This design was run with a modified .lib file in place of the original IHP SG13G2 PDK's. Gate delays, capacitances and power were changed (see the excerpt below), so these are not the results of the original IHP SG13G2. The PDK's .lef, .gds and wire RC files are unchanged.

File: src/rtl/routex_arb_pkg.sv
// Shared types and helpers for the routex per-output arbiter.
package routex_arb_pkg;

    localparam int unsigned LEN_W     = 64;
    localparam int unsigned LEN_LSB_W = 3;
    localparam int unsigned BEATS_W   = 30;

    typedef enum logic [1:0] {
        IDLE = 2'd0,
        HDR  = 2'd1,
        PLD  = 2'd2
    } state_t;

    // Payload beats for a header word-7 length: ceil(len[31:0] / 8).
    function automatic logic [BEATS_W-1:0] beats(input logic [LEN_W-1:0] len);
        return BEATS_W'(len[31:LEN_LSB_W]) + BEATS_W'(|len[LEN_LSB_W-1:0]);
    endfunction

endpackage

File: src/rtl/routex_arb_if.sv
// Handshake bundle between the routex datapath and one output-port arbiter.
interface routex_arb_if
    import routex_arb_pkg::*;
#(
    parameter int unsigned NumPorts = 4
);
    localparam int unsigned IdxW = (NumPorts > 1) ? $clog2(NumPorts) : 1;

    logic [NumPorts-1:0]            req;
    logic [NumPorts-1:0][LEN_W-1:0] len;
    logic [NumPorts-1:0]            d_valid;
    logic                           q_bp;
    logic [NumPorts-1:0]            gnt;
    logic [IdxW-1:0]                gnt_idx;
    logic [NumPorts-1:0]            d_bp;
    logic                           q_sof;
    logic                           q_eof;
    logic                           busy;
    logic                           err;

    modport master (
        output req, len, d_valid, q_bp,
        input  gnt, gnt_idx, d_bp, q_sof, q_eof, busy, err
    );

    modport slave (
        input  req, len, d_valid, q_bp,
        output gnt, gnt_idx, d_bp, q_sof, q_eof, busy, err
    );

endinterface

File: src/rtl/routex_rr_pick.sv
// Round-robin picker: first requester strictly after ptr, wrapping.
module routex_rr_pick #(
    parameter int unsigned NumPorts = 4,
    parameter int unsigned IdxW     = (NumPorts > 1) ? $clog2(NumPorts) : 1
) (
    input  logic [NumPorts-1:0] req,
    input  logic [IdxW-1:0]     ptr,
    output logic [NumPorts-1:0] onehot,
    output logic [IdxW-1:0]     idx
);

    logic [2*NumPorts-1:0] dbl;
    logic [NumPorts-1:0]   rot;
    logic                  found;
    int unsigned           start;
    int unsigned           k;
    int unsigned           pos;

    // Rotate the doubled request vector so ptr+1 lands at bit 0, then take the lowest set bit.
    always_comb begin
        dbl   = {req, req};
        start = (32'(ptr) + 32'd1) % NumPorts;
        rot   = NumPorts'(dbl >> start);
        found = 1'b0;
        k     = 32'd0;
        for (int i = 0; i < NumPorts; i++) begin
            if (!found && rot[i]) begin
                found = 1'b1;
                k     = 32'(i);
            end
        end
        pos    = (start + k) % NumPorts;
        idx    = IdxW'(pos);
        onehot = found ? (NumPorts'(1) << pos) : '0;
    end

endmodule

File: src/rtl/routex_out_arb.sv
// Per-output-port packet arbiter/sequencer for the routex crossbar.
// Optional stall watchdog enabled with `define ROUTEX_ARB_WDOG_EN.
module routex_out_arb
    import routex_arb_pkg::*;
#(
    parameter int unsigned NumPorts  = 4,
    parameter int unsigned WdogLimit = 1024
) (
    input  logic          clk,
    input  logic          rst,
    routex_arb_if.slave   bus
);

    localparam int unsigned IdxW = (NumPorts > 1) ? $clog2(NumPorts) : 1;

    state_t               state;
    logic [NumPorts-1:0]  gnt_q;
    logic [IdxW-1:0]      gnt_idx_q;
    logic [IdxW-1:0]      ptr_q;
    logic [BEATS_W-1:0]   cnt_q;
    logic                 err_q;

    logic [NumPorts-1:0]  pick_gnt;
    logic [IdxW-1:0]      pick_idx;
    logic [BEATS_W-1:0]   hdr_beats_c;
    logic                 gvalid_c;
    logic                 xfer_c;
    logic                 last_c;
    logic                 wdog_hit_c;

    routex_rr_pick #(
        .NumPorts (NumPorts),
        .IdxW     (IdxW)
    ) u_pick (
        .req    (bus.req),
        .ptr    (ptr_q),
        .onehot (pick_gnt),
        .idx    (pick_idx)
    );

    // Transfer qualification and final-beat detection for the granted input.
    assign hdr_beats_c = beats(bus.len[gnt_idx_q]);
    assign gvalid_c    = |(bus.d_valid & gnt_q);
    assign xfer_c      = gvalid_c && !bus.q_bp;
    assign last_c      = ((state == HDR) && (hdr_beats_c == '0)) ||
                         ((state == PLD) && (cnt_q == BEATS_W'(1)));

`ifdef ROUTEX_ARB_WDOG_EN
    logic [15:0] wdog_q;

    assign wdog_hit_c = (state != IDLE) && !gvalid_c && !bus.q_bp &&
                        (wdog_q == 16'(WdogLimit - 1));

    // Stall counter: counts starved cycles of the granted input, frozen under downstream backpressure.
    always_ff @(posedge clk) begin
        if (rst || (state == IDLE) || xfer_c || wdog_hit_c) begin
            wdog_q <= '0;
        end else if (!gvalid_c && !bus.q_bp) begin
            wdog_q <= wdog_q + 16'd1;
        end
    end
`else
    logic unused_wdog;

    assign wdog_hit_c  = 1'b0;
    assign unused_wdog = ^32'(WdogLimit);
`endif

    // Packet FSM: arbitrate in IDLE, hold the grant through header and payload beats.
    always_ff @(posedge clk) begin
        if (rst) begin
            state     <= IDLE;
            gnt_q     <= '0;
            gnt_idx_q <= '0;
            ptr_q     <= IdxW'(NumPorts - 1);
            cnt_q     <= '0;
            err_q     <= 1'b0;
        end else begin
            err_q <= 1'b0;
            case (state)
                IDLE: begin
                    if (|bus.req) begin
                        gnt_q     <= pick_gnt;
                        gnt_idx_q <= pick_idx;
                        state     <= HDR;
                    end
                end
                HDR, PLD: begin
                    if (wdog_hit_c) begin
                        gnt_q <= '0;
                        ptr_q <= gnt_idx_q;
                        err_q <= 1'b1;
                        state <= IDLE;
                    end else if (xfer_c) begin
                        if (last_c) begin
                            gnt_q <= '0;
                            ptr_q <= gnt_idx_q;
                            state <= IDLE;
                        end else begin
                            cnt_q <= (state == HDR) ? hdr_beats_c : cnt_q - BEATS_W'(1);
                            state <= PLD;
                        end
                    end
                end
                default: state <= IDLE;
            endcase
        end
    end

    // Framing strobes and per-input backpressure; only the granted input sees downstream BP.
    assign bus.gnt     = gnt_q;
    assign bus.gnt_idx = gnt_idx_q;
    assign bus.d_bp    = rst ? '1 : (~gnt_q | {NumPorts{bus.q_bp}});
    assign bus.q_sof   = xfer_c && (state == HDR);
    assign bus.q_eof   = xfer_c && last_c;
    assign bus.busy    = (state != IDLE);
    assign bus.err     = err_q;

endmodule
File: src/flat_wrapper.sv
// flat-port wrapper written by rule: the top's interface ports become plain ports
module routex_out_arb_flat import routex_arb_pkg::*;
#(
    parameter int unsigned NumPorts  = 4,
    parameter int unsigned WdogLimit = 1024
)
  (clk, rst, bus_req, bus_len, bus_d_valid, bus_q_bp, bus_gnt, bus_gnt_idx, bus_d_bp, bus_q_sof, bus_q_eof, bus_busy, bus_err);
  routex_arb_if #(.NumPorts(NumPorts)) bus_i ();
  input  logic clk;
  input  logic rst;
  input wire logic [$bits(bus_i.req)-1:0] bus_req;
  input wire logic [$bits(bus_i.len)-1:0] bus_len;
  input wire logic [$bits(bus_i.d_valid)-1:0] bus_d_valid;
  input wire logic [$bits(bus_i.q_bp)-1:0] bus_q_bp;
  output wire logic [$bits(bus_i.gnt)-1:0] bus_gnt;
  output wire logic [$bits(bus_i.gnt_idx)-1:0] bus_gnt_idx;
  output wire logic [$bits(bus_i.d_bp)-1:0] bus_d_bp;
  output wire logic [$bits(bus_i.q_sof)-1:0] bus_q_sof;
  output wire logic [$bits(bus_i.q_eof)-1:0] bus_q_eof;
  output wire logic [$bits(bus_i.busy)-1:0] bus_busy;
  output wire logic [$bits(bus_i.err)-1:0] bus_err;
  assign bus_i.req = bus_req;
  assign bus_i.len = bus_len;
  assign bus_i.d_valid = bus_d_valid;
  assign bus_i.q_bp = bus_q_bp;
  assign bus_gnt = bus_i.gnt;
  assign bus_gnt_idx = bus_i.gnt_idx;
  assign bus_d_bp = bus_i.d_bp;
  assign bus_q_sof = bus_i.q_sof;
  assign bus_q_eof = bus_i.q_eof;
  assign bus_busy = bus_i.busy;
  assign bus_err = bus_i.err;
  routex_out_arb #(.NumPorts(NumPorts), .WdogLimit(WdogLimit)) u_core (.clk(clk), .rst(rst), .bus(bus_i));
endmodule
File: config.mk
export PLATFORM = ihp-sg13g2
export DESIGN_NAME = routex_out_arb_flat
export DESIGN_NICKNAME = d
export VERILOG_FILES = /design/src/rtl/routex_arb_pkg.sv /design/src/rtl/routex_arb_if.sv /design/src/rtl/routex_rr_pick.sv /design/src/rtl/routex_out_arb.sv /design/src/flat_wrapper.sv
export SDC_FILE = /design/constraint.sdc
export NUM_CORES = 1
export LEC_CHECK = 0
export ABC_CLOCK_PERIOD_IN_PS = 2300
export BUFFER_PORTS_ARGS = -buffer_cell sg13g2_buf_2
export CAP_MARGIN = 20
export CORE_MARGIN = 25
export CORE_UTILIZATION = 51
export CTS_CLUSTER_SIZE = 6
export DETAILED_ROUTE_END_ITERATION = 10
export LIB_FILES = /design/modified/sg13g2_stdcell_typ_1p20V_25C.lib
export PLACE_DENSITY = 0.89
export SYNTH_ARGS = -nofsm -noshare
export SYNTH_HDL_FRONTEND = slang
export SYNTH_SLANG_ARGS = --single-unit
File: constraint.sdc
create_clock -name clk -period 2.3 [get_ports clk]
set_input_delay 0.115 -clock clk [delete_from_list [all_inputs] [get_ports clk]]
set_output_delay 0.115 -clock clk [all_outputs]
set_load 0.01 [all_outputs]
File: ihp-sg13g2_excerpts/config.mk
# Excerpt of ihp-sg13g2/config.mk
# The design's config.mk overrides what is set with ?=.
export DONT_USE_CELLS += \
sg13g2_lgcp_1 \
sg13g2_sighold \
sg13g2_slgcp_1 \
sg13g2_dfrbp_2
export IO_PLACER_V ?= Metal2
export IO_PLACER_H ?= Metal3
export CORE_MARGIN ?= 17.5
export PLACE_DENSITY ?= 0.65
export MIN_ROUTING_LAYER    ?= Metal2
export MAX_ROUTING_LAYER    ?= Metal5
File: ihp-sg13g2_excerpts/tech.lef
# Excerpt of ihp-sg13g2/lef/sg13g2_tech.lef
LAYER Metal2
  TYPE ROUTING ;
  DIRECTION VERTICAL ;
  PITCH 0.48 ;
  WIDTH 0.20 ;
END Metal2
LAYER Metal3
  TYPE ROUTING ;
  DIRECTION HORIZONTAL ;
  PITCH 0.42 ;
  WIDTH 0.20 ;
END Metal3
LAYER Metal4
  TYPE ROUTING ;
  DIRECTION VERTICAL ;
  PITCH 0.48 ;
  WIDTH 0.20 ;
END Metal4
LAYER Metal5
  TYPE ROUTING ;
  DIRECTION HORIZONTAL ;
  PITCH 0.42 ;
  WIDTH 0.20 ;
END Metal5
# Excerpt of ihp-sg13g2/lef/sg13g2_stdcell.lef
SITE CoreSite
  CLASS CORE ;
  SIZE 0.48 BY 3.78 ;
END CoreSite
File: ihp-sg13g2_excerpts/setRC.tcl
# Excerpt of ihp-sg13g2/setRC.tcl
# Resistance in kohm and capacitance in pF, per um of wire. Final timing uses extracted values instead.
set_layer_rc -layer Metal2 -resistance 2.53519E-03 -capacitance 1.69121E-04
set_layer_rc -layer Metal3 -resistance 1.54329E-03 -capacitance 1.82832E-04
set_layer_rc -layer Metal4 -resistance 6.31424E-04 -capacitance 1.66454E-04
set_layer_rc -layer Metal5 -resistance 6.84051E-04 -capacitance 8.57431E-05
set_wire_rc -signal -resistance 2.07259E-03 -capacitance 1.73072E-04
set_wire_rc -clock -resistance 2.48603E-03 -capacitance 1.44812E-04
File: ihp-sg13g2_excerpts/modified/cells.lib
/* modified .lib (not the original values) */
/* An excerpt, not the whole library; the values are the modified ones that the flow read. Cells:
   for some kinds of gate, the type with the most total area after synthesis (run 1). Some cells of
   the worst setup path after layout (run 1) are included. Some of that path's arcs have their delay
   table, with only the index points near the path's slews and loads. Where several tables fit an
   arc's edges, the slowest sets its delay; tables that set no delay on this path are left out. The
   other tables are samples, cut to their first index points. Everything else is left out. */
/* /design/modified/sg13g2_stdcell_typ_1p20V_25C.lib (modified) */
library (sg13g2_stdcell_typ_1p20V_25C) {
  delay_model : table_lookup;
  capacitive_load_unit (1,pf);
  leakage_power_unit : "1pW";
  time_unit : "1ns";
  voltage_unit : "1V";
  input_threshold_pct_fall : 50;
  input_threshold_pct_rise : 50;
  nom_voltage : 1.2;
  output_threshold_pct_fall : 50;
  output_threshold_pct_rise : 50;
  slew_lower_threshold_pct_fall : 20;
  slew_lower_threshold_pct_rise : 20;
  slew_upper_threshold_pct_fall : 80;
  slew_upper_threshold_pct_rise : 80;
  power_lut_template (POWER_7x7ds1) {
    variable_1 : input_transition_time;
    variable_2 : total_output_net_capacitance;
  }
  lu_table_template (TIMING_DELAY_7x7ds1) {
    variable_1 : input_net_transition;
    variable_2 : total_output_net_capacitance;
  }
  power_lut_template (passive_POWER_7x1ds1) {
    variable_1 : input_transition_time;
  }
  cell (sg13g2_a21oi_2) {
    area : 14.5152;
    cell_leakage_power : 263.288;
    pin (Y) {
      direction : "output";
      function : "!((A1*A2)+B1)";
    }
    pin (A1) {
      direction : "input";
      capacitance : 0.00418539;
      rise_capacitance : 0.00414584;
      fall_capacitance : 0.00422493;
    }
    pin (A2) {
      direction : "input";
      capacitance : 0.0043778;
      rise_capacitance : 0.00444338;
      fall_capacitance : 0.00431222;
    }
    pin (B1) {
      direction : "input";
      capacitance : 0.00406088;
      rise_capacitance : 0.00416279;
      fall_capacitance : 0.00395896;
    }
  }
  cell (sg13g2_a22oi_1) {
    area : 10.8486;
    pin (Y) {
      direction : "output";
      function : "!((A1*A2)+(B1*B2))";
      timing () {
        related_pin : "B2";
        timing_sense : negative_unate;
        timing_type : combinational;
        when : "(A1 * !A2)";
        cell_rise (TIMING_DELAY_7x7ds1) {
          index_1 ("0.0966, 0.174, 0.3294");
          index_2 ("0.001, 0.0234, 0.039");
          values ( \
            "0.0598403, 0.168989, 0.239497", \
            "0.0736321, 0.195288, 0.266503", \
            "0.0922654, 0.242001, 0.319815" \
          );
        }
      }
    }
    pin (A1) {
      direction : "input";
      capacitance : 0.0022346;
      rise_capacitance : 0.00221801;
      fall_capacitance : 0.00225119;
    }
    pin (A2) {
      direction : "input";
      capacitance : 0.0022289;
      rise_capacitance : 0.00226588;
      fall_capacitance : 0.00219192;
    }
    pin (B1) {
      direction : "input";
      capacitance : 0.00218727;
      rise_capacitance : 0.00228604;
      fall_capacitance : 0.0020885;
    }
    pin (B2) {
      direction : "input";
      capacitance : 0.00217108;
      rise_capacitance : 0.00221673;
      fall_capacitance : 0.00212544;
    }
  }
  cell (sg13g2_and2_1) {
    area : 9.072;
    cell_leakage_power : 138.986;
    pin (X) {
      direction : "output";
      function : "(A*B)";
      timing () {
        related_pin : "A";
        timing_sense : positive_unate;
        timing_type : combinational;
        cell_rise (TIMING_DELAY_7x7ds1) {
          index_1 ("0.0186, 0.0966, 0.174");
          index_2 ("0.001, 0.0234");
          values ( \
            "0.053038, 0.108066", \
            "0.0787898, 0.134596", \
            "0.0956888, 0.152156" \
          );
        }
      }
    }
    pin (A) {
      direction : "input";
      capacitance : 0.00211032;
      rise_capacitance : 0.00211183;
      fall_capacitance : 0.00210881;
    }
    pin (B) {
      direction : "input";
      capacitance : 0.00210498;
      rise_capacitance : 0.00214928;
      fall_capacitance : 0.00206067;
    }
  }
  cell (sg13g2_buf_1) {
    area : 7.2576;
    cell_leakage_power : 103.698;
    pin (X) {
      direction : "output";
      function : "A";
    }
    pin (A) {
      direction : "input";
      capacitance : 0.00212759;
      rise_capacitance : 0.00215517;
      fall_capacitance : 0.00210001;
    }
  }
  cell (sg13g2_buf_2) {
    area : 9.072;
    pin (X) {
      direction : "output";
      function : "A";
      timing () {
        related_pin : "A";
        timing_sense : positive_unate;
        timing_type : combinational;
        cell_rise (TIMING_DELAY_7x7ds1) {
          index_1 ("0.0186, 0.0966, 0.174");
          index_2 ("0.001, 0.0468, 0.078, 0.1296");
          values ( \
            "0.0347623, 0.0782452, 0.10538, 0.149989", \
            "0.0579752, 0.102128, 0.129233, 0.173811", \
            "0.0729945, 0.118066, 0.145212, 0.189846" \
          );
        }
      }
    }
    pin (A) {
      direction : "input";
      capacitance : 0.0024621;
      rise_capacitance : 0.00250322;
      fall_capacitance : 0.00242099;
    }
  }
  cell (sg13g2_dfrbpq_1) {
    area : 48.9888;
    cell_leakage_power : 372.677;
    pin (Q) {
      direction : "output";
      function : "IQ";
      timing () {
        related_pin : "CLK";
        timing_sense : non_unate;
        timing_type : rising_edge;
        cell_rise (TIMING_DELAY_7x7ds1) {
          index_1 ("0.0186, 0.0966");
          index_2 ("0.001, 0.0234, 0.039, 0.0648");
          values ( \
            "0.114108, 0.161736, 0.193357, 0.245822", \
            "0.141535, 0.189582, 0.221288, 0.273492" \
          );
        }
      }
    }
    pin (CLK) {
      direction : "input";
      capacitance : 0.00254811;
      rise_capacitance : 0.0027318;
      fall_capacitance : 0.00233379;
      internal_power () {
        rise_power (passive_POWER_7x1ds1) {
          index_1 ("0.0186, 0.0966");
          values ( \
            "0.0175644, 0.0169502" \
          );
        }
      }
    }
    pin (D) {
      direction : "input";
      capacitance : 0.00130605;
      rise_capacitance : 0.00129677;
      fall_capacitance : 0.00131534;
    }
    pin (RESET_B) {
      direction : "input";
      capacitance : 0.00467973;
      rise_capacitance : 0.00468886;
      fall_capacitance : 0.00467211;
    }
    ff (IQ,IQN) {
      clear : "RESET_B'";
      clocked_on : "CLK";
      next_state : "D";
    }
  }
  cell (sg13g2_inv_1) {
    area : 5.4432;
    cell_leakage_power : 59.853;
    pin (Y) {
      direction : "output";
      function : "!(A)";
      timing () {
        related_pin : "A";
        timing_sense : negative_unate;
        timing_type : combinational;
        cell_rise (TIMING_DELAY_7x7ds1) {
          index_1 ("0.0186, 0.0966, 0.174");
          index_2 ("0.001, 0.0234, 0.039");
          values ( \
            "0.0150122, 0.0619747, 0.09354", \
            "0.0290784, 0.0929867, 0.12581", \
            "0.0361053, 0.117552, 0.154203" \
          );
        }
      }
    }
    pin (A) {
      direction : "input";
      capacitance : 0.00209324;
      rise_capacitance : 0.00213102;
      fall_capacitance : 0.00205547;
    }
  }
  cell (sg13g2_mux4_1) {
    area : 38.1024;
    cell_leakage_power : 469.625;
    pin (X) {
      direction : "output";
      function : "(A0*(!S0*!S1))+(A1*(S0*!S1))+(A2*(!S0*S1))+(A3*(S0*S1))";
      timing () {
        related_pin : "S0";
        timing_sense : positive_unate;
        timing_type : combinational;
        when : "(!A2 * A3 * S1)";
        cell_rise (TIMING_DELAY_7x7ds1) {
          index_1 ("0.0966, 0.174");
          index_2 ("0.001, 0.0234");
          values ( \
            "0.137999, 0.208403", \
            "0.163181, 0.234973" \
          );
        }
      }
      internal_power () {
        related_pin : "S1";
        rise_power (POWER_7x7ds1) {
          index_1 ("0.0186, 0.0966, 0.174");
          index_2 ("0.001, 0.0234, 0.039");
          values ( \
            "0.00810575, 0.00843188, 0.00848169", \
            "0.00842556, 0.00882057, 0.00884652", \
            "0.00872198, 0.00902075, 0.00909923" \
          );
        }
      }
    }
    pin (A0) {
      direction : "input";
      capacitance : 0.00225374;
      rise_capacitance : 0.00228896;
      fall_capacitance : 0.00221853;
    }
    pin (A1) {
      direction : "input";
      capacitance : 0.00223539;
      rise_capacitance : 0.00226845;
      fall_capacitance : 0.00220234;
    }
    pin (A2) {
      direction : "input";
      capacitance : 0.00225265;
      rise_capacitance : 0.00228647;
      fall_capacitance : 0.00221883;
    }
    pin (A3) {
      direction : "input";
      capacitance : 0.00230268;
      rise_capacitance : 0.00233555;
      fall_capacitance : 0.0022698;
    }
    pin (S0) {
      direction : "input";
      capacitance : 0.00668151;
      rise_capacitance : 0.00796283;
      fall_capacitance : 0.00540019;
    }
    pin (S1) {
      direction : "input";
      capacitance : 0.00406462;
      rise_capacitance : 0.00410937;
      fall_capacitance : 0.00401987;
    }
  }
  cell (sg13g2_nand2_1) {
    area : 7.2576;
    cell_leakage_power : 66.6214;
    pin (Y) {
      direction : "output";
      function : "!(A*B)";
    }
    pin (A) {
      direction : "input";
      capacitance : 0.00279935;
      rise_capacitance : 0.00283981;
      fall_capacitance : 0.00275889;
    }
    pin (B) {
      direction : "input";
      capacitance : 0.00288878;
      rise_capacitance : 0.00300315;
      fall_capacitance : 0.00277439;
    }
  }
  cell (sg13g2_nand3_1) {
    area : 9.072;
    pin (Y) {
      direction : "output";
      function : "!(A*B*C)";
      timing () {
        related_pin : "B";
        timing_sense : negative_unate;
        timing_type : combinational;
        cell_fall (TIMING_DELAY_7x7ds1) {
          index_1 ("0.0186, 0.0966");
          index_2 ("0.001, 0.0234, 0.039");
          values ( \
            "0.0405192, 0.143369, 0.214049", \
            "0.0602687, 0.169529, 0.240567" \
          );
        }
      }
    }
    pin (A) {
      direction : "input";
      capacitance : 0.00279338;
      rise_capacitance : 0.00282827;
      fall_capacitance : 0.00275849;
    }
    pin (B) {
      direction : "input";
      capacitance : 0.00291921;
      rise_capacitance : 0.00302146;
      fall_capacitance : 0.00281695;
    }
    pin (C) {
      direction : "input";
      capacitance : 0.00288979;
      rise_capacitance : 0.00300724;
      fall_capacitance : 0.00277235;
    }
  }
  cell (sg13g2_nor2_1) {
    area : 7.2576;
    cell_leakage_power : 72.1434;
    pin (Y) {
      direction : "output";
      function : "!(A+B)";
      timing () {
        related_pin : "B";
        timing_sense : negative_unate;
        timing_type : combinational;
        cell_rise (TIMING_DELAY_7x7ds1) {
          index_1 ("0.0966, 0.174");
          index_2 ("0.001, 0.0234, 0.039");
          values ( \
            "0.0425724, 0.148327, 0.214168", \
            "0.0515922, 0.172608, 0.239388" \
          );
        }
      }
    }
    pin (A) {
      direction : "input";
      capacitance : 0.00270621;
      rise_capacitance : 0.00268084;
      fall_capacitance : 0.00273157;
    }
    pin (B) {
      direction : "input";
      capacitance : 0.00259796;
      rise_capacitance : 0.00266357;
      fall_capacitance : 0.00253235;
    }
  }
  cell (sg13g2_nor3_1) {
    area : 9.072;
    pin (Y) {
      direction : "output";
      function : "!(A+B+C)";
      timing () {
        related_pin : "B";
        timing_sense : negative_unate;
        timing_type : combinational;
        cell_rise (TIMING_DELAY_7x7ds1) {
          index_1 ("0.0186, 0.0966");
          index_2 ("0.001, 0.0234");
          values ( \
            "0.05207, 0.19722", \
            "0.0704325, 0.218193" \
          );
        }
      }
    }
    pin (A) {
      direction : "input";
      capacitance : 0.00267977;
      rise_capacitance : 0.00264342;
      fall_capacitance : 0.00271612;
    }
    pin (B) {
      direction : "input";
      capacitance : 0.00268981;
      rise_capacitance : 0.00268126;
      fall_capacitance : 0.00269837;
    }
    pin (C) {
      direction : "input";
      capacitance : 0.0025799;
      rise_capacitance : 0.0026488;
      fall_capacitance : 0.00251099;
    }
  }
  cell (sg13g2_o21ai_1) {
    area : 9.072;
    cell_leakage_power : 74.7176;
    pin (Y) {
      direction : "output";
      function : "!((A1+A2)*B1)";
      timing () {
        related_pin : "A1";
        timing_sense : negative_unate;
        timing_type : combinational;
        cell_rise (TIMING_DELAY_7x7ds1) {
          index_1 ("0.0186, 0.0966");
          index_2 ("0.001, 0.0234, 0.039");
          values ( \
            "0.0347576, 0.116286, 0.172112", \
            "0.0495811, 0.133137, 0.189109" \
          );
        }
      }
      internal_power () {
        related_pin : "B1";
        rise_power (POWER_7x7ds1) {
          index_1 ("0.0186, 0.0966");
          index_2 ("0.001, 0.0234");
          values ( \
            "0.00324514, 0.00422923", \
            "0.00295126, 0.00377696" \
          );
        }
      }
    }
    pin (A1) {
      direction : "input";
      capacitance : 0.00232637;
      rise_capacitance : 0.00239028;
      fall_capacitance : 0.00226245;
    }
    pin (A2) {
      direction : "input";
      capacitance : 0.00230501;
      rise_capacitance : 0.002434;
      fall_capacitance : 0.00217603;
    }
    pin (B1) {
      direction : "input";
      capacitance : 0.00221464;
      rise_capacitance : 0.00227674;
      fall_capacitance : 0.00215255;
    }
  }
  cell (sg13g2_or2_1) {
    area : 9.072;
    cell_leakage_power : 113.746;
    pin (X) {
      direction : "output";
      function : "(A+B)";
      timing () {
        related_pin : "A";
        timing_sense : positive_unate;
        timing_type : combinational;
        cell_rise (TIMING_DELAY_7x7ds1) {
          index_1 ("0.0186, 0.0966");
          index_2 ("0.001, 0.0234");
          values ( \
            "0.0467844, 0.101543", \
            "0.0776302, 0.132823" \
          );
        }
      }
    }
    pin (A) {
      direction : "input";
      capacitance : 0.00182687;
      rise_capacitance : 0.00181988;
      fall_capacitance : 0.00183386;
    }
    pin (B) {
      direction : "input";
      capacitance : 0.00169987;
      rise_capacitance : 0.00173823;
      fall_capacitance : 0.0016615;
    }
  }
  cell (sg13g2_tiehi) {
    area : 7.2576;
    cell_leakage_power : 37.1623;
    pin (L_HI) {
      direction : "output";
      function : "1";
    }
  }
  cell (sg13g2_xnor2_1) {
    area : 14.5152;
    cell_leakage_power : 210.348;
    pin (Y) {
      direction : "output";
      function : "!(A^B)";
      timing () {
        related_pin : "A";
        timing_sense : non_unate;
        timing_type : combinational;
        cell_rise (TIMING_DELAY_7x7ds1) {
          index_1 ("0.0186, 0.0966, 0.174");
          index_2 ("0.001, 0.0234");
          values ( \
            "0.0299179, 0.102528", \
            "0.0450658, 0.120221", \
            "0.054476, 0.135502" \
          );
        }
      }
    }
    pin (A) {
      direction : "input";
      capacitance : 0.00427256;
      rise_capacitance : 0.00429778;
      fall_capacitance : 0.00424734;
    }
    pin (B) {
      direction : "input";
      capacitance : 0.00386712;
      rise_capacitance : 0.0038833;
      fall_capacitance : 0.00385093;
    }
  }
}
# results with the modified .lib
After elaboration in Yosys (flattened, before gate mapping):

Index checks and enable logic that the tools add are counted.

* flip-flop bits (word level): 40
* bits of input ports: 267
* output and inout bits: 14
* word-level logic and storage cells: 68

* $add $sub $neg: 4
* magnitude comparators: 1
* equality and inequality tests: 6
* shift-type cells: 2
* muxes and demuxes: 20
* bitwise operators: 4
* reduce and logical (&&, ||, !) cells: 26

Operators with widths (number)
* binary-select mux 64 bit (select 2 bit): 1
* two-way mux 32 bit: 1
* adder 29 x 1 -> 30 bit: 1
* equality test 30 x 1 -> 1 bit (second input constant): 1
* zero test 30 bit: 1
* two-way mux 30 bit: 1
* subtractor 30 x 1 -> 30 bit (second input constant): 1
* two-way mux 4 bit: 5
* two-way mux 2 bit: 5
* logical AND 1 bit: 8
* case mux 4 bit (2 select lines): 1
* OR reduction 4 bit: 2
* >> shifter 8 x 2 -> 4 bit: 1
* inequality test 2 x 1 -> 1 bit (second input constant): 3
* AND reduction 3 bit: 2
* two-way mux 1 bit: 5
* AND 4 bit: 1
* zero test 1 bit: 4
* NOT 4 bit: 1
* OR 4 bit: 1
* case mux 2 bit (2 select lines): 1
* AND reduction 2 bit: 2
* AND reduction 4 bit: 1
* nonzero test 2 bit: 2
* 11 further kinds: 11

Depth between registers and ports, before layout:

Gate-level depths: netlist (run 1).

* depth in word-level cells: 17
* mapped depth: 17
* gate-level depth less buffers: 9

Modules after synthesis:

A second synthesis (run 1) with hierarchy kept.

* cell total of the unflattened synthesis: 556
* area, all modules: 7807.2 µm²

Modules (own cells, without submodules)
* routex_out_arb: instances 1, cells each 520, area each 7466.2 µm², seq. area each 1959.6 µm²
* routex_rr_pick: instances 1, cells each 36, area each 341.0 µm², seq. area each 0.0 µm²

Worst setup path before layout (run 1):

No wires, ideal clock.

* path type: register to register
* start: reg u_core.gnt_idx_q[0] (netlist: u_core.bus.gnt_idx[0])
* end: reg u_core.cnt_q[11]
* setup time: 87 ps
* arrival time: 1292 ps
* required time: 2213 ps
* path slack: 921 ps
* cell stages (with the launch flop): 15
* buffers on the path: 5
* period minus slack after synthesis: 1379 ps
* path through: dfrbpq_1 > buf_16 > buf_8 > mux4_1 > or4_1 > nor3_1 > and3_1 > nand4_1 > a221oi_1 > buf_1 > a21o_1 > buf_4 > buf_8 > o21ai_1 > a21oi_2

* cells in the longest elaborated chain, start to end: 9
* elaborated cells on any way between the ends: 10
* classes of those cells: 1 x add/sub; 3 x mux; 1 x bitwise; 5 x reduce/logical

Ends and longest elaborated chain
* start, declared: line routex_out_arb.sv:18 `logic [IdxW-1:0] gnt_idx_q;`
* start signal, assigned: line routex_out_arb.sv:84 `gnt_idx_q <= pick_idx;`
* binary-select mux 64 bit (select 2 bit) *: line routex_out_arb.sv:42 `assign hdr_beats_c = beats(bus.len[gnt_idx_q]);`
* two-way mux 32 bit (implied by the code) *: line routex_out_arb.sv:42
* OR reduction 3 bit: line routex_arb_pkg.sv:16 `return BEATS_W'(len[31:LEN_LSB_W]) + BEATS_W'(|len[LEN_LSB_W-1:0]);`
* adder 29 x 1 -> 30 bit *: line routex_arb_pkg.sv:16
* zero test 30 bit: line routex_out_arb.sv:45 `assign last_c = ((state == HDR) && (hdr_beats_c == '0)) ||`
* logical AND 1 bit: line routex_out_arb.sv:45
* logical OR 1 bit: line routex_out_arb.sv:45
* NOT 1 bit (no line)
* AND reduction 3 bit (no line)
* end signal, assigned: line routex_out_arb.sv:100 `cnt_q <= (state == HDR) ? hdr_beats_c : cnt_q - BEATS_W'(1);`
* end, declared: line routex_out_arb.sv:20 `logic [BEATS_W-1:0] cnt_q;`

Mark *: on every way between the ends. The rest lies on a longest branch, timed or not. The select of a mux whose other input is x is not followed.
A chain may end at the register's enable or synchronous reset.

Worst setup path after layout (run 1):

* start: reg u_core.gnt_idx_q[0] (netlist: u_core.bus.gnt_idx[0])
* end: out bus_q_eof

* cells in the longest elaborated chain, start to end: 8

Ends and longest elaborated chain
* binary-select mux 64 bit (select 2 bit) *: line routex_out_arb.sv:42
* two-way mux 32 bit (implied by the code) *: line routex_out_arb.sv:42
* OR reduction 3 bit: line routex_arb_pkg.sv:16
* adder 29 x 1 -> 30 bit *: line routex_arb_pkg.sv:16
* zero test 30 bit *: line routex_out_arb.sv:45
* logical AND 1 bit *: line routex_out_arb.sv:45
* logical OR 1 bit *: line routex_out_arb.sv:45
* logical AND 1 bit *: line routex_out_arb.sv:115 `assign bus.q_eof = xfer_c && last_c;`
* end, declared: line flat_wrapper.sv:19 `output wire logic [$bits(bus_i.q_eof)-1:0] bus_q_eof;`

Marks and branches as above.

The excerpt's cells in the synthesized netlist (run 1):

Instances and area
* dfrbpq_1: number 40, area of all instances 1959.6 µm²
* mux4_1: number 29, area of all instances 1105.0 µm²
* o21ai_1: number 55, area of all instances 499.0 µm²
* nor2_1: number 50, area of all instances 362.9 µm²
* nand2_1: number 47, area of all instances 341.1 µm²
* a21oi_2: number 22, area of all instances 319.3 µm²
* xnor2_1: number 13, area of all instances 188.7 µm²
* buf_1: number 25, area of all instances 181.4 µm²
* nor3_1: number 17, area of all instances 154.2 µm²
* nand3_1: number 16, area of all instances 145.2 µm²
* inv_1: number 25, area of all instances 136.1 µm²
* or2_1: number 9, area of all instances 81.6 µm²
* and2_1: number 8, area of all instances 72.6 µm²
* a22oi_1: number 6, area of all instances 65.1 µm²
* buf_2: number 2, area of all instances 18.1 µm²
* tiehi: number 1, area of all instances 7.3 µm²
* types not in the excerpt (20): number 157, area of all instances 1963.2 µm²
* all cells: number 522, area of all instances 7600.3 µm²

Slew, load and delay along the final worst setup path (run 1):

Extracted parasitics: loads include the wires, and delays are computed at the effective capacitance, not at the whole load.

* path type: register to output
* clock arrival at the launching flip-flop: 0.1278 ns

Arcs
* dfrbpq_1: timing arc CLK -> Q, edges rise -> rise, input wire delay 0.0000 ns, slew at the input 0.0251 ns, fanout 5, load 0.0379 pF, cell delay 0.1930 ns, arrival at the output 0.3208 ns
* buf_2: timing arc A -> X, edges rise -> rise, input wire delay 0.0004 ns, slew at the input 0.1160 ns, fanout 8, load 0.0549 pF, cell delay 0.1128 ns, arrival at the output 0.4340 ns
* buf_1: timing arc A -> X, edges rise -> rise, input wire delay 0.0008 ns, slew at the input 0.0736 ns, fanout 5, load 0.0231 pF, cell delay 0.0856 ns, arrival at the output 0.5204 ns
* buf_1: timing arc A -> X, edges rise -> rise, input wire delay 0.0003 ns, slew at the input 0.0625 ns, fanout 8, load 0.0529 pF, cell delay 0.1333 ns, arrival at the output 0.6539 ns
* buf_1: timing arc A -> X, edges rise -> rise, input wire delay 0.0012 ns, slew at the input 0.1364 ns, fanout 4, load 0.0387 pF, cell delay 0.1256 ns, arrival at the output 0.7808 ns
* mux4_1: timing arc S0 -> X, edges rise -> rise, input wire delay 0.0004 ns, slew at the input 0.1013 ns, fanout 2, load 0.0063 pF, cell delay 0.1562 ns, arrival at the output 0.9374 ns
* nand3_1: timing arc B -> Y, edges rise -> fall, input wire delay 0.0000 ns, slew at the input 0.0406 ns, fanout 2, load 0.0080 pF, cell delay 0.0787 ns, arrival at the output 1.0162 ns
* nor3_1: timing arc B -> Y, edges fall -> rise, input wire delay 0.0001 ns, slew at the input 0.0706 ns, fanout 3, load 0.0142 pF, cell delay 0.1510 ns, arrival at the output 1.1672 ns
* nor2b_1: timing arc B_N -> Y, edges rise -> rise, input wire delay 0.0002 ns, slew at the input 0.1526 ns, fanout 4, load 0.0161 pF, cell delay 0.1531 ns, arrival at the output 1.3206 ns
* nand4_1: timing arc C -> Y, edges rise -> fall, input wire delay 0.0002 ns, slew at the input 0.1118 ns, fanout 2, load 0.0130 pF, cell delay 0.1573 ns, arrival at the output 1.4781 ns
* a22oi_1: timing arc B2 -> Y, edges fall -> rise, input wire delay 0.0001 ns, slew at the input 0.1360 ns, fanout 4, load 0.0290 pF, cell delay 0.2074 ns, arrival at the output 1.6856 ns
* a21oi_2: timing arc A2 -> Y, edges rise -> fall, input wire delay 0.0009 ns, slew at the input 0.2105 ns, fanout 5, load 0.0284 pF, cell delay 0.1314 ns, arrival at the output 1.8178 ns
* nor2_1: timing arc B -> Y, edges fall -> rise, input wire delay 0.0004 ns, slew at the input 0.1102 ns, fanout 1, load 0.0043 pF, cell delay 0.0602 ns, arrival at the output 1.8784 ns
* buf_2: timing arc A -> X, edges rise -> rise, input wire delay 0.0001 ns, slew at the input 0.0502 ns, fanout 1, load 0.0180 pF, cell delay 0.0602 ns, arrival at the output 1.9387 ns

* arrival time: 1.9391 ns
* required time: 2.1850 ns
* path slack: 0.2459 ns

# results with the modified .lib
==> impl_metrics.json, run 1 <==
{
  "status": "completed",
  "synthFlopType": "dfrbpq_1",
  "antenna_found_initial": 0,
  "syn_inst": 522,
  "cts_resized": 0,
  "first_pass_iters": 5,
  "synth_area_leader_cell": "dfrbpq_1",
  "path_depth": 13,
  "seq_area_frac_synth_pct": 25.8,
  "peakVddDrop_mv": 5.59,
  "hold_viol": 0,
  "relSlewSlack_pct": 88.8,
  "taps": 0,
  "cp.arrival_ns": 1.94,
  "fin_skew_ns": 0.00472,
  "grt_overflow": 0,
  "finalCritPeriodShare_pct": 89.3,
  "grt_max_degree": 9,
  "cpMostUsedCell": "buf_1",
  "num_antenna_cells": 0,
  "regToRegSetupSlack_ns": 0.26,
  "vias": 4625,
  "cellLeakagePower_nw": 269,
  "postCtsHoldBufs": 0,
  "io_pins": 281,
  "slowest_delay_ns": 0.21,
  "wl_mm": 20.8,
  "cp-start-kind": "flop",
  "ys_top_cells_by_count": "o21ai_1, nor2_1, nand2_1",
  "cts-root-buf": "buf_4",
  "drc": 0,
  "required_ns": 2.18,
  "cts_tree": "built",
  "setup_violations": 0,
  "fin_area_sq_mm": 0.00914,
  "ys_warn_count": 1,
  "grt_pass1_wl_mm": 31.0,
  "ant_nets": 0,
  "rsz0062_at_grt": "no",
  "die_h_um": 172,
  "rr_worst_depth": 14,
  "port_buffers": 151,
  "dp_hpwl_mm": 17.9,
  "cts_inserted_buffers": 9,
  "areaGrowthSynthToFinish_pct": 20.2,
  "placed_cell_area_sq_mm": 0.00900,
  "worstSetupPathType": "flop to primary output",
  "post-cts-setup-buffers": 0,
  "final_nets": 987,
  "crit_fanout": 8,
  "die_w_um": 172,
  "cp_top_family": "simple AND/OR/NAND/NOR gates",
  "timing.fmax_mhz": 487,
  "dieArea_sq_mm": 0.0296,
  "power.density_mw_per_mm2": 297,
  "fin_tns_setup_ns": 0,
  "cp-endpoint": "bus_q_eof",
  "clock_latency_ns": 0.13,
  "yosysTopAreaCellShare_pct": 25.8,
  "synth.cell_area_sq_mm": 0.00760,
  "yosys_register_bits": 40,
  "worst-path-buf-inv": 5,
  "r2r-end": "u_core.cnt_q[29]$_SDFFE_PP0P_",
  "fin_util_pct": 64.2,
  "drt-initial-drc-count": 385,
  "grt_pass1_vias": 4418,
  "yosysMostFrequentCell": "o21ai_1",
  "drive_gt1_share_pct": 25.9,
  "synth_area_leaders": "dfrbpq_1, mux4_1, o21ai_1",
  "syn_avg_cell_area_sq_um": 14.6,
  "rr_startpoint": "u_core.bus.gnt_idx[0]$_SDFFE_PP0P_",
  "path_clk_slew_ns": 0.03,
  "gp_congestion": 0.618,
  "start_util_pct": 53.4,
  "ys_types": 36,
  "cts_sinks": 40,
  "route.detailed.vias_per_inst": 6.44,
  "worst_pin_slew_ns": 0.281,
  "track_usage_pct": 9.34,
  "cp_slowest_cell": "a22oi_1",
  "maxCapViolations": 0,
  "path_cells": "buf_2 -> buf_1 -> buf_1 -> buf_1 -> mux4_1 -> nand3_1 -> nor3_1 -> nor2b_1 -> nand4_1 -> a22oi_1 -> a21oi_2 -> nor2_1 -> buf_2",
  "max-clock-path-buffers": 2,
  "wl_per_cell_um": 28.9,
  "drv_fanout": 0,
  "worst_setup_path_end_kind": "primary output",
  "hp-class": "input pin to flop",
  "core-area_sq_mm": 0.0142,
  "rows": 31,
  "slew_violations": 0,
  "cp-startpoint": "u_core.bus.gnt_idx[0]$_SDFFE_PP0P_",
  "h-tree-depth": 3,
  "post-route-min-period_ns": 2.05
}
-- worst min path at each step --
stage	startpoint	endpoint	slack (ns)	cells after the start
5_1_grt	rst	u_core.bus.gnt_idx[0]$_SDFFE_PP0P_	0.09	2
4_1_cts	rst	u_core.bus.gnt_idx[0]$_SDFFE_PP0P_	0.09	2
6_report	rst	u_core.bus.gnt_idx[1]$_SDFFE_PP0P_	0.1	2
3_5_place_dp	u_core.cnt_q[4]$_SDFFE_PP0P_	u_core.cnt_q[4]$_SDFFE_PP0P_	0.20	2
3_3_place_gp	u_core.cnt_q[23]$_SDFFE_PP0P_	u_core.cnt_q[23]$_SDFFE_PP0P_	0.20	2
2_1_floorplan	u_core.cnt_q[23]$_SDFFE_PP0P_	u_core.cnt_q[23]$_SDFFE_PP0P_	0.19	2
-- layer usage --
metal | GRT usage [%] | routed length, um | vias up | share of wire [%]
Metal3 | 14.4 | 9110 | 243 | 44
Metal4 | 0.246 | 1300 | 2 | 6.3
Metal2 | 23.8 | 10300 | 2085 | 50
Metal1 | - | - | 2295 | -
Metal5 | 0 | 3 | - | 0.014
-- metrics by stage --
stage / std cells / power, mW / worst slack [ns] / hold slack [ns]
6_report: 718 / 2.72 / 0.246 / 0.0979
5_1_grt: 718 / 2.82 / 0.0818 / 0.0896
4_1_cts: 718 / 2.71 / 0.257 / 0.0914
3_5_place_dp: 709 / 2.36 / 0.295 / 0.197
3_3_place_gp: 709 / 2.33 / 0.356 / 0.195
2_1_floorplan: 561 / 2.17 / 0.921 / 0.185
-- kinds of logic (layout without fill, tap and decap cells) --
group                     count (synthesis)  after routing  share of synthesized area, %
AOI/OAI and AO/OA                       149            149                          21.3
xor gates and xnor gates                 22             22                          4.20
buffers and inverters                    67            224                          8.81
DFF                                      40             40                          25.8
muxes                                    33             33                          15.5
other                                     2             41                         0.191
and+or+nand+nor                         209            209                          24.2
-- report_power, final --
group / switching [mW] / total (mW) / internal, mW
Clock: 0.144 / 0.353 / 0.209
Sequential: 0.0152 / 1.57 / 1.55
Combinational: 0.336 / 0.795 / 0.459
-- sequential cells by signal (all words and copies together), names as in the netlist --
name and cells:
u_core.bus.gnt 4, u_core.bus.gnt_idx 2, u_core.cnt_q 30, u_core.ptr_q 2
u_core.state 2
-- cell usage in the layout, fill, tap and decap left out, drive strengths merged --
cell	netlist	final
nand3	16	16
a221oi	8	8
nor3	17	17
inv	25	25
o21ai	55	55
tielo	1	1
and4	1	1
nor2b	12	12
nor4	11	11
tiehi	1	40
a21oi	54	54
and2	8	8
nand4	14	14
buf	42	199
or2	9	9
dfrbpq	40	40
or4	4	4
xor2	9	9
nand3b	8	8
xnor2	13	13
mux2	4	4
and3	1	1
nand2b	10	10
mux4	29	29
nand2	47	47
a21o	26	26
nor2	51	51
a22oi	6	6
-- worst reg2reg max path: cells and delay by family (launching register included) --
family,cells,stage delay (ns)
muxes,1,0.16
and+or+nand+nor,6,0.64
AOI/OAI and AO/OA,2,0.39
DFF,1,0.19
buffers and inverters,5,0.57
-- layout make-up --
class	instances	area, sq um
fill	734	5090
inverter	25	136
multi-input combinational	413	4960
sequential	40	1960
clock buffer	9	131
timing repair buffer	190	1650
tie	41	298
(Power assumes the default switching activity.)
==> run 2, diff against run 1 <==
- CORE_UTILIZATION: 51 -> 52
- PLACE_DENSITY: 0.89 -> 0.9
- SYNTH_HIERARCHICAL: unset -> 1
# results with the modified .lib
==> run 2 against run 1 <==
  * Via count increased by 8.4%
  * Global-route usage increased by 0.44 points
  * Cell count rose by 4.9%
  * Register-to-register slack improved by 0.24 ns
  * Clock skew decreased by 0.0016 ns
  * Power shrank 1.1%
  * Critical path depth fell by 3
  * Maximum frequency is 14% higher
  * Area after synthesis grew 2.7%
  * Clock power up 2%
  * Wire length grew 4.4%
  * Hold slack worse by 0.019 ns
==> impl_metrics.json, run 2 <==
{
  "yosysMostFrequentCell": "o21ai_1",
  "switching_share_pct": 18.1,
  "seqPwrFrac_pct": 58.6,
  "vias": 5012,
  "cp.arrival_ns": 1.85,
  "antenna_found_initial": 0,
  "relSlewSlack_pct": 86.3,
  "areaGrowthSynthToFinish_pct": 21.2,
  "dieArea_sq_mm": 0.0298,
  "largest_reg_flops": 30,
  "worstSetupPathType": "flop to flop",
  "status": "completed",
  "yosysTopAreaCellShare_pct": 25.1,
  "synthFlopType": "dfrbpq_1",
  "fin_tns_setup_ns": 0,
  "cp_slowest_cell": "nand4_1",
  "ys_types": 35,
  "synth-compound-area-share_pct": 18.9,
  "fin_skew_ns": 0.00307,
  "cts_inserted_buffers": 9,
  "power_mw": 2.69,
  "wl_mm": 21.7,
  "drt-initial-drc-count": 448,
  "worst-path-buf-inv": 3,
  "peakVddDrop_mv": 2.74,
  "track_usage_pct": 9.78,
  "maxCapViolations": 0,
  "start_util_pct": 52.9,
  "worst_setup_path_end_kind": "flop",
  "cts_resized": 0,
  "synthSimpleGateAreaFrac_pct": 28.7,
  "route.metal4.wl_mm": 1.78,
  "p_int_mw": 2.20,
  "n_fill_cell": 754,
  "grt_pass1_vias": 4866,
  "rows": 32,
  "post-route-min-period_ns": 1.80,
  "post-cts-setup-buffers": 0,
  "rsz0062_at_grt": "no",
  "cts-root-buf": "buf_4",
  "ys_warn_count": 5,
  "final_common_cell": "buf_2",
  "grt_pass1_wl_mm": 32.6,
  "hp-class": "input pin to flop",
  "cts_sinks": 40,
  "route.detailed.vias_per_inst": 6.66,
  "drive_gt1_share_pct": 21.9,
  "synth_comb_area_leader": "simple AND/OR/NAND/NOR gates",
  "h-tree-depth": 3,
  "slew_violations": 0,
  "wl_per_cell_um": 28.8,
  "port_buffers": 151,
  "taps": 0,
  "postCtsHoldBufs": 0,
  "cpMostUsedCell": "buf_1",
  "regMostFlops": "u_core/cnt_q",
  "multiInputGateArea_sq_mm": 0.00525,
  "synth_area_leaders": "dfrbpq_1, mux4_1, o21ai_1",
  "cp_top_family": "simple AND/OR/NAND/NOR gates",
  "syn_inst": 556,
  "clock_latency_ns": 0.13,
  "wl_metal3_mm": 9.80,
  "synth.cell_area_sq_mm": 0.00781,
  "ys_top_cells_by_count": "o21ai_1, nand2_1, dfrbpq_1",
  "first_pass_iters": 5,
  "required_ns": 2.35,
  "ant_nets": 0,
  "p_sw_mw": 0.487,
  "grt_overflow": 0,
  "io_pins": 281,
  "syn_avg_cell_area_sq_um": 14.0,
  "drv_fanout": 0,
  "pwr-share-clk_pct": 13.4,
  "synth-xor-area-share_pct": 4.46,
  "hold_viol": 0,
  "yosys_register_bits": 40,
  "die_w_um": 173,
  "synth_area_leader_cell": "dfrbpq_1",
  "path_clk_slew_ns": 0.03,
  "cellLeakagePower_nw": 277,
  "power.density_mw_per_mm2": 284,
  "power_frac_comb_pct": 28.1,
  "mostFrequentLayoutCells": "buf_2, o21ai_1, buf_1",
  "seqCellArea_sq_mm": 0.00196,
  "max-clock-path-buffers": 2,
  "finalCritPeriodShare_pct": 78.5,
  "drc": 0,
  "path_cells": "buf_1 -> mux4_1 -> nor4_1 -> nand4_1 -> nor3_1 -> nand4_1 -> buf_1 -> buf_1 -> a21o_1 -> o21ai_1",
  "dp_hpwl_mm": 18.4,
  "cp-start-kind": "flop",
  "crit_fanout": 8,
  "timing.fmax_mhz": 554,
  "gp_congestion": 0.627,
  "grt_max_degree": 9,
  "worst_pin_slew_ns": 0.343,
  "slowest_delay_ns": 0.32,
  "drt-metal2-wl_mm": 10.1,
  "setup_violations": 0,
  "seq_area_frac_synth_pct": 25.1,
  "final_nets": 1022,
  "num_antenna_cells": 0,
  "core-area_sq_mm": 0.0147,
  "muxShareOfSynthArea_pct": 15.1,
  "cts_tree": "built",
  "die_h_um": 173
}
-- run 2: per-stage QoR --
step | util (%) | setup WS [ns] | instance area (sq um) | cells | hold slack [ns]
floorplan | - | 0.926 | 8090 | 595 | 0.189
global placement | 63.3 | 0.590 | 9330 | 744 | 0.199
detailed placement | 63.3 | 0.520 | 9330 | 744 | 0.202
CTS | 64.1 | 0.515 | 9460 | 753 | 0.0738
global route | 64.1 | 0.380 | 9460 | 753 | 0.0744
finish | 64.1 | 0.495 | 9460 | 753 | 0.0793
-- run 2: logic make-up after synthesis --
logic type | count (synthesis)
other | 2
and+or+nand+nor | 239
muxes | 33
xor gates and xnor gates | 24
AOI/OAI and AO/OA | 148
buffers and inverters | 70
DFF | 40
-- run 2: layout make-up --
cell class	count	area share, %
multi-input combinational	444	55.4
sequential	40	20.7
timing repair buffer	198	18.1
tie	41	3.15
clock buffer	9	1.38
inverter	21	1.21
-- run 2: final timing paths --
check                                            end  cells past startpoint                                from  slack (ns)
setup reg to reg       u_core/cnt_q[24]$_SDFFE_PP0P_                     10  u_core/bus.gnt_idx[0]$_SDFFE_PP0P_        0.50
hold reg to reg        u_core/cnt_q[17]$_SDFFE_PP0P_                      2       u_core/cnt_q[17]$_SDFFE_PP0P_        0.20
setup / recovery       u_core/cnt_q[24]$_SDFFE_PP0P_                     10  u_core/bus.gnt_idx[0]$_SDFFE_PP0P_        0.50
hold / removal    u_core/bus.gnt_idx[0]$_SDFFE_PP0P_                      2                                 rst        0.08
-- run 2: worst reg2reg max path, stage by stage (launching register included) --
cell	delay, ns
dfrbpq_1	0.22
buf_1	0.20
mux4_1	0.31
nor4_1	0.14
nand4_1	0.11
nor3_1	0.13
nand4_1	0.32
buf_1	0.12
buf_1	0.06
a21o_1	0.08
o21ai_1	0.02
-- run 2: power groups by stage --
stage / clock network, mW / registers (mW) / logic (mW)
2_1_floorplan: 0 / 1.58 / 0.549
3_3_place_gp: 0 / 1.58 / 0.710
3_5_place_dp: 0 / 1.58 / 0.737
4_1_cts: 0.367 / 1.57 / 0.741
5_1_grt: 0.393 / 1.58 / 0.812
6_report: 0.359 / 1.57 / 0.754
-- run 2: layer usage --
layer   global-route usage, %  up-vias  share of wire [%]
Metal5                      0        -              0.014
Metal4                  0.507        4                8.2
Metal3                   15.4      283                 45
Metal2                   24.2     2289                 47
Metal1                      -     2436                  -
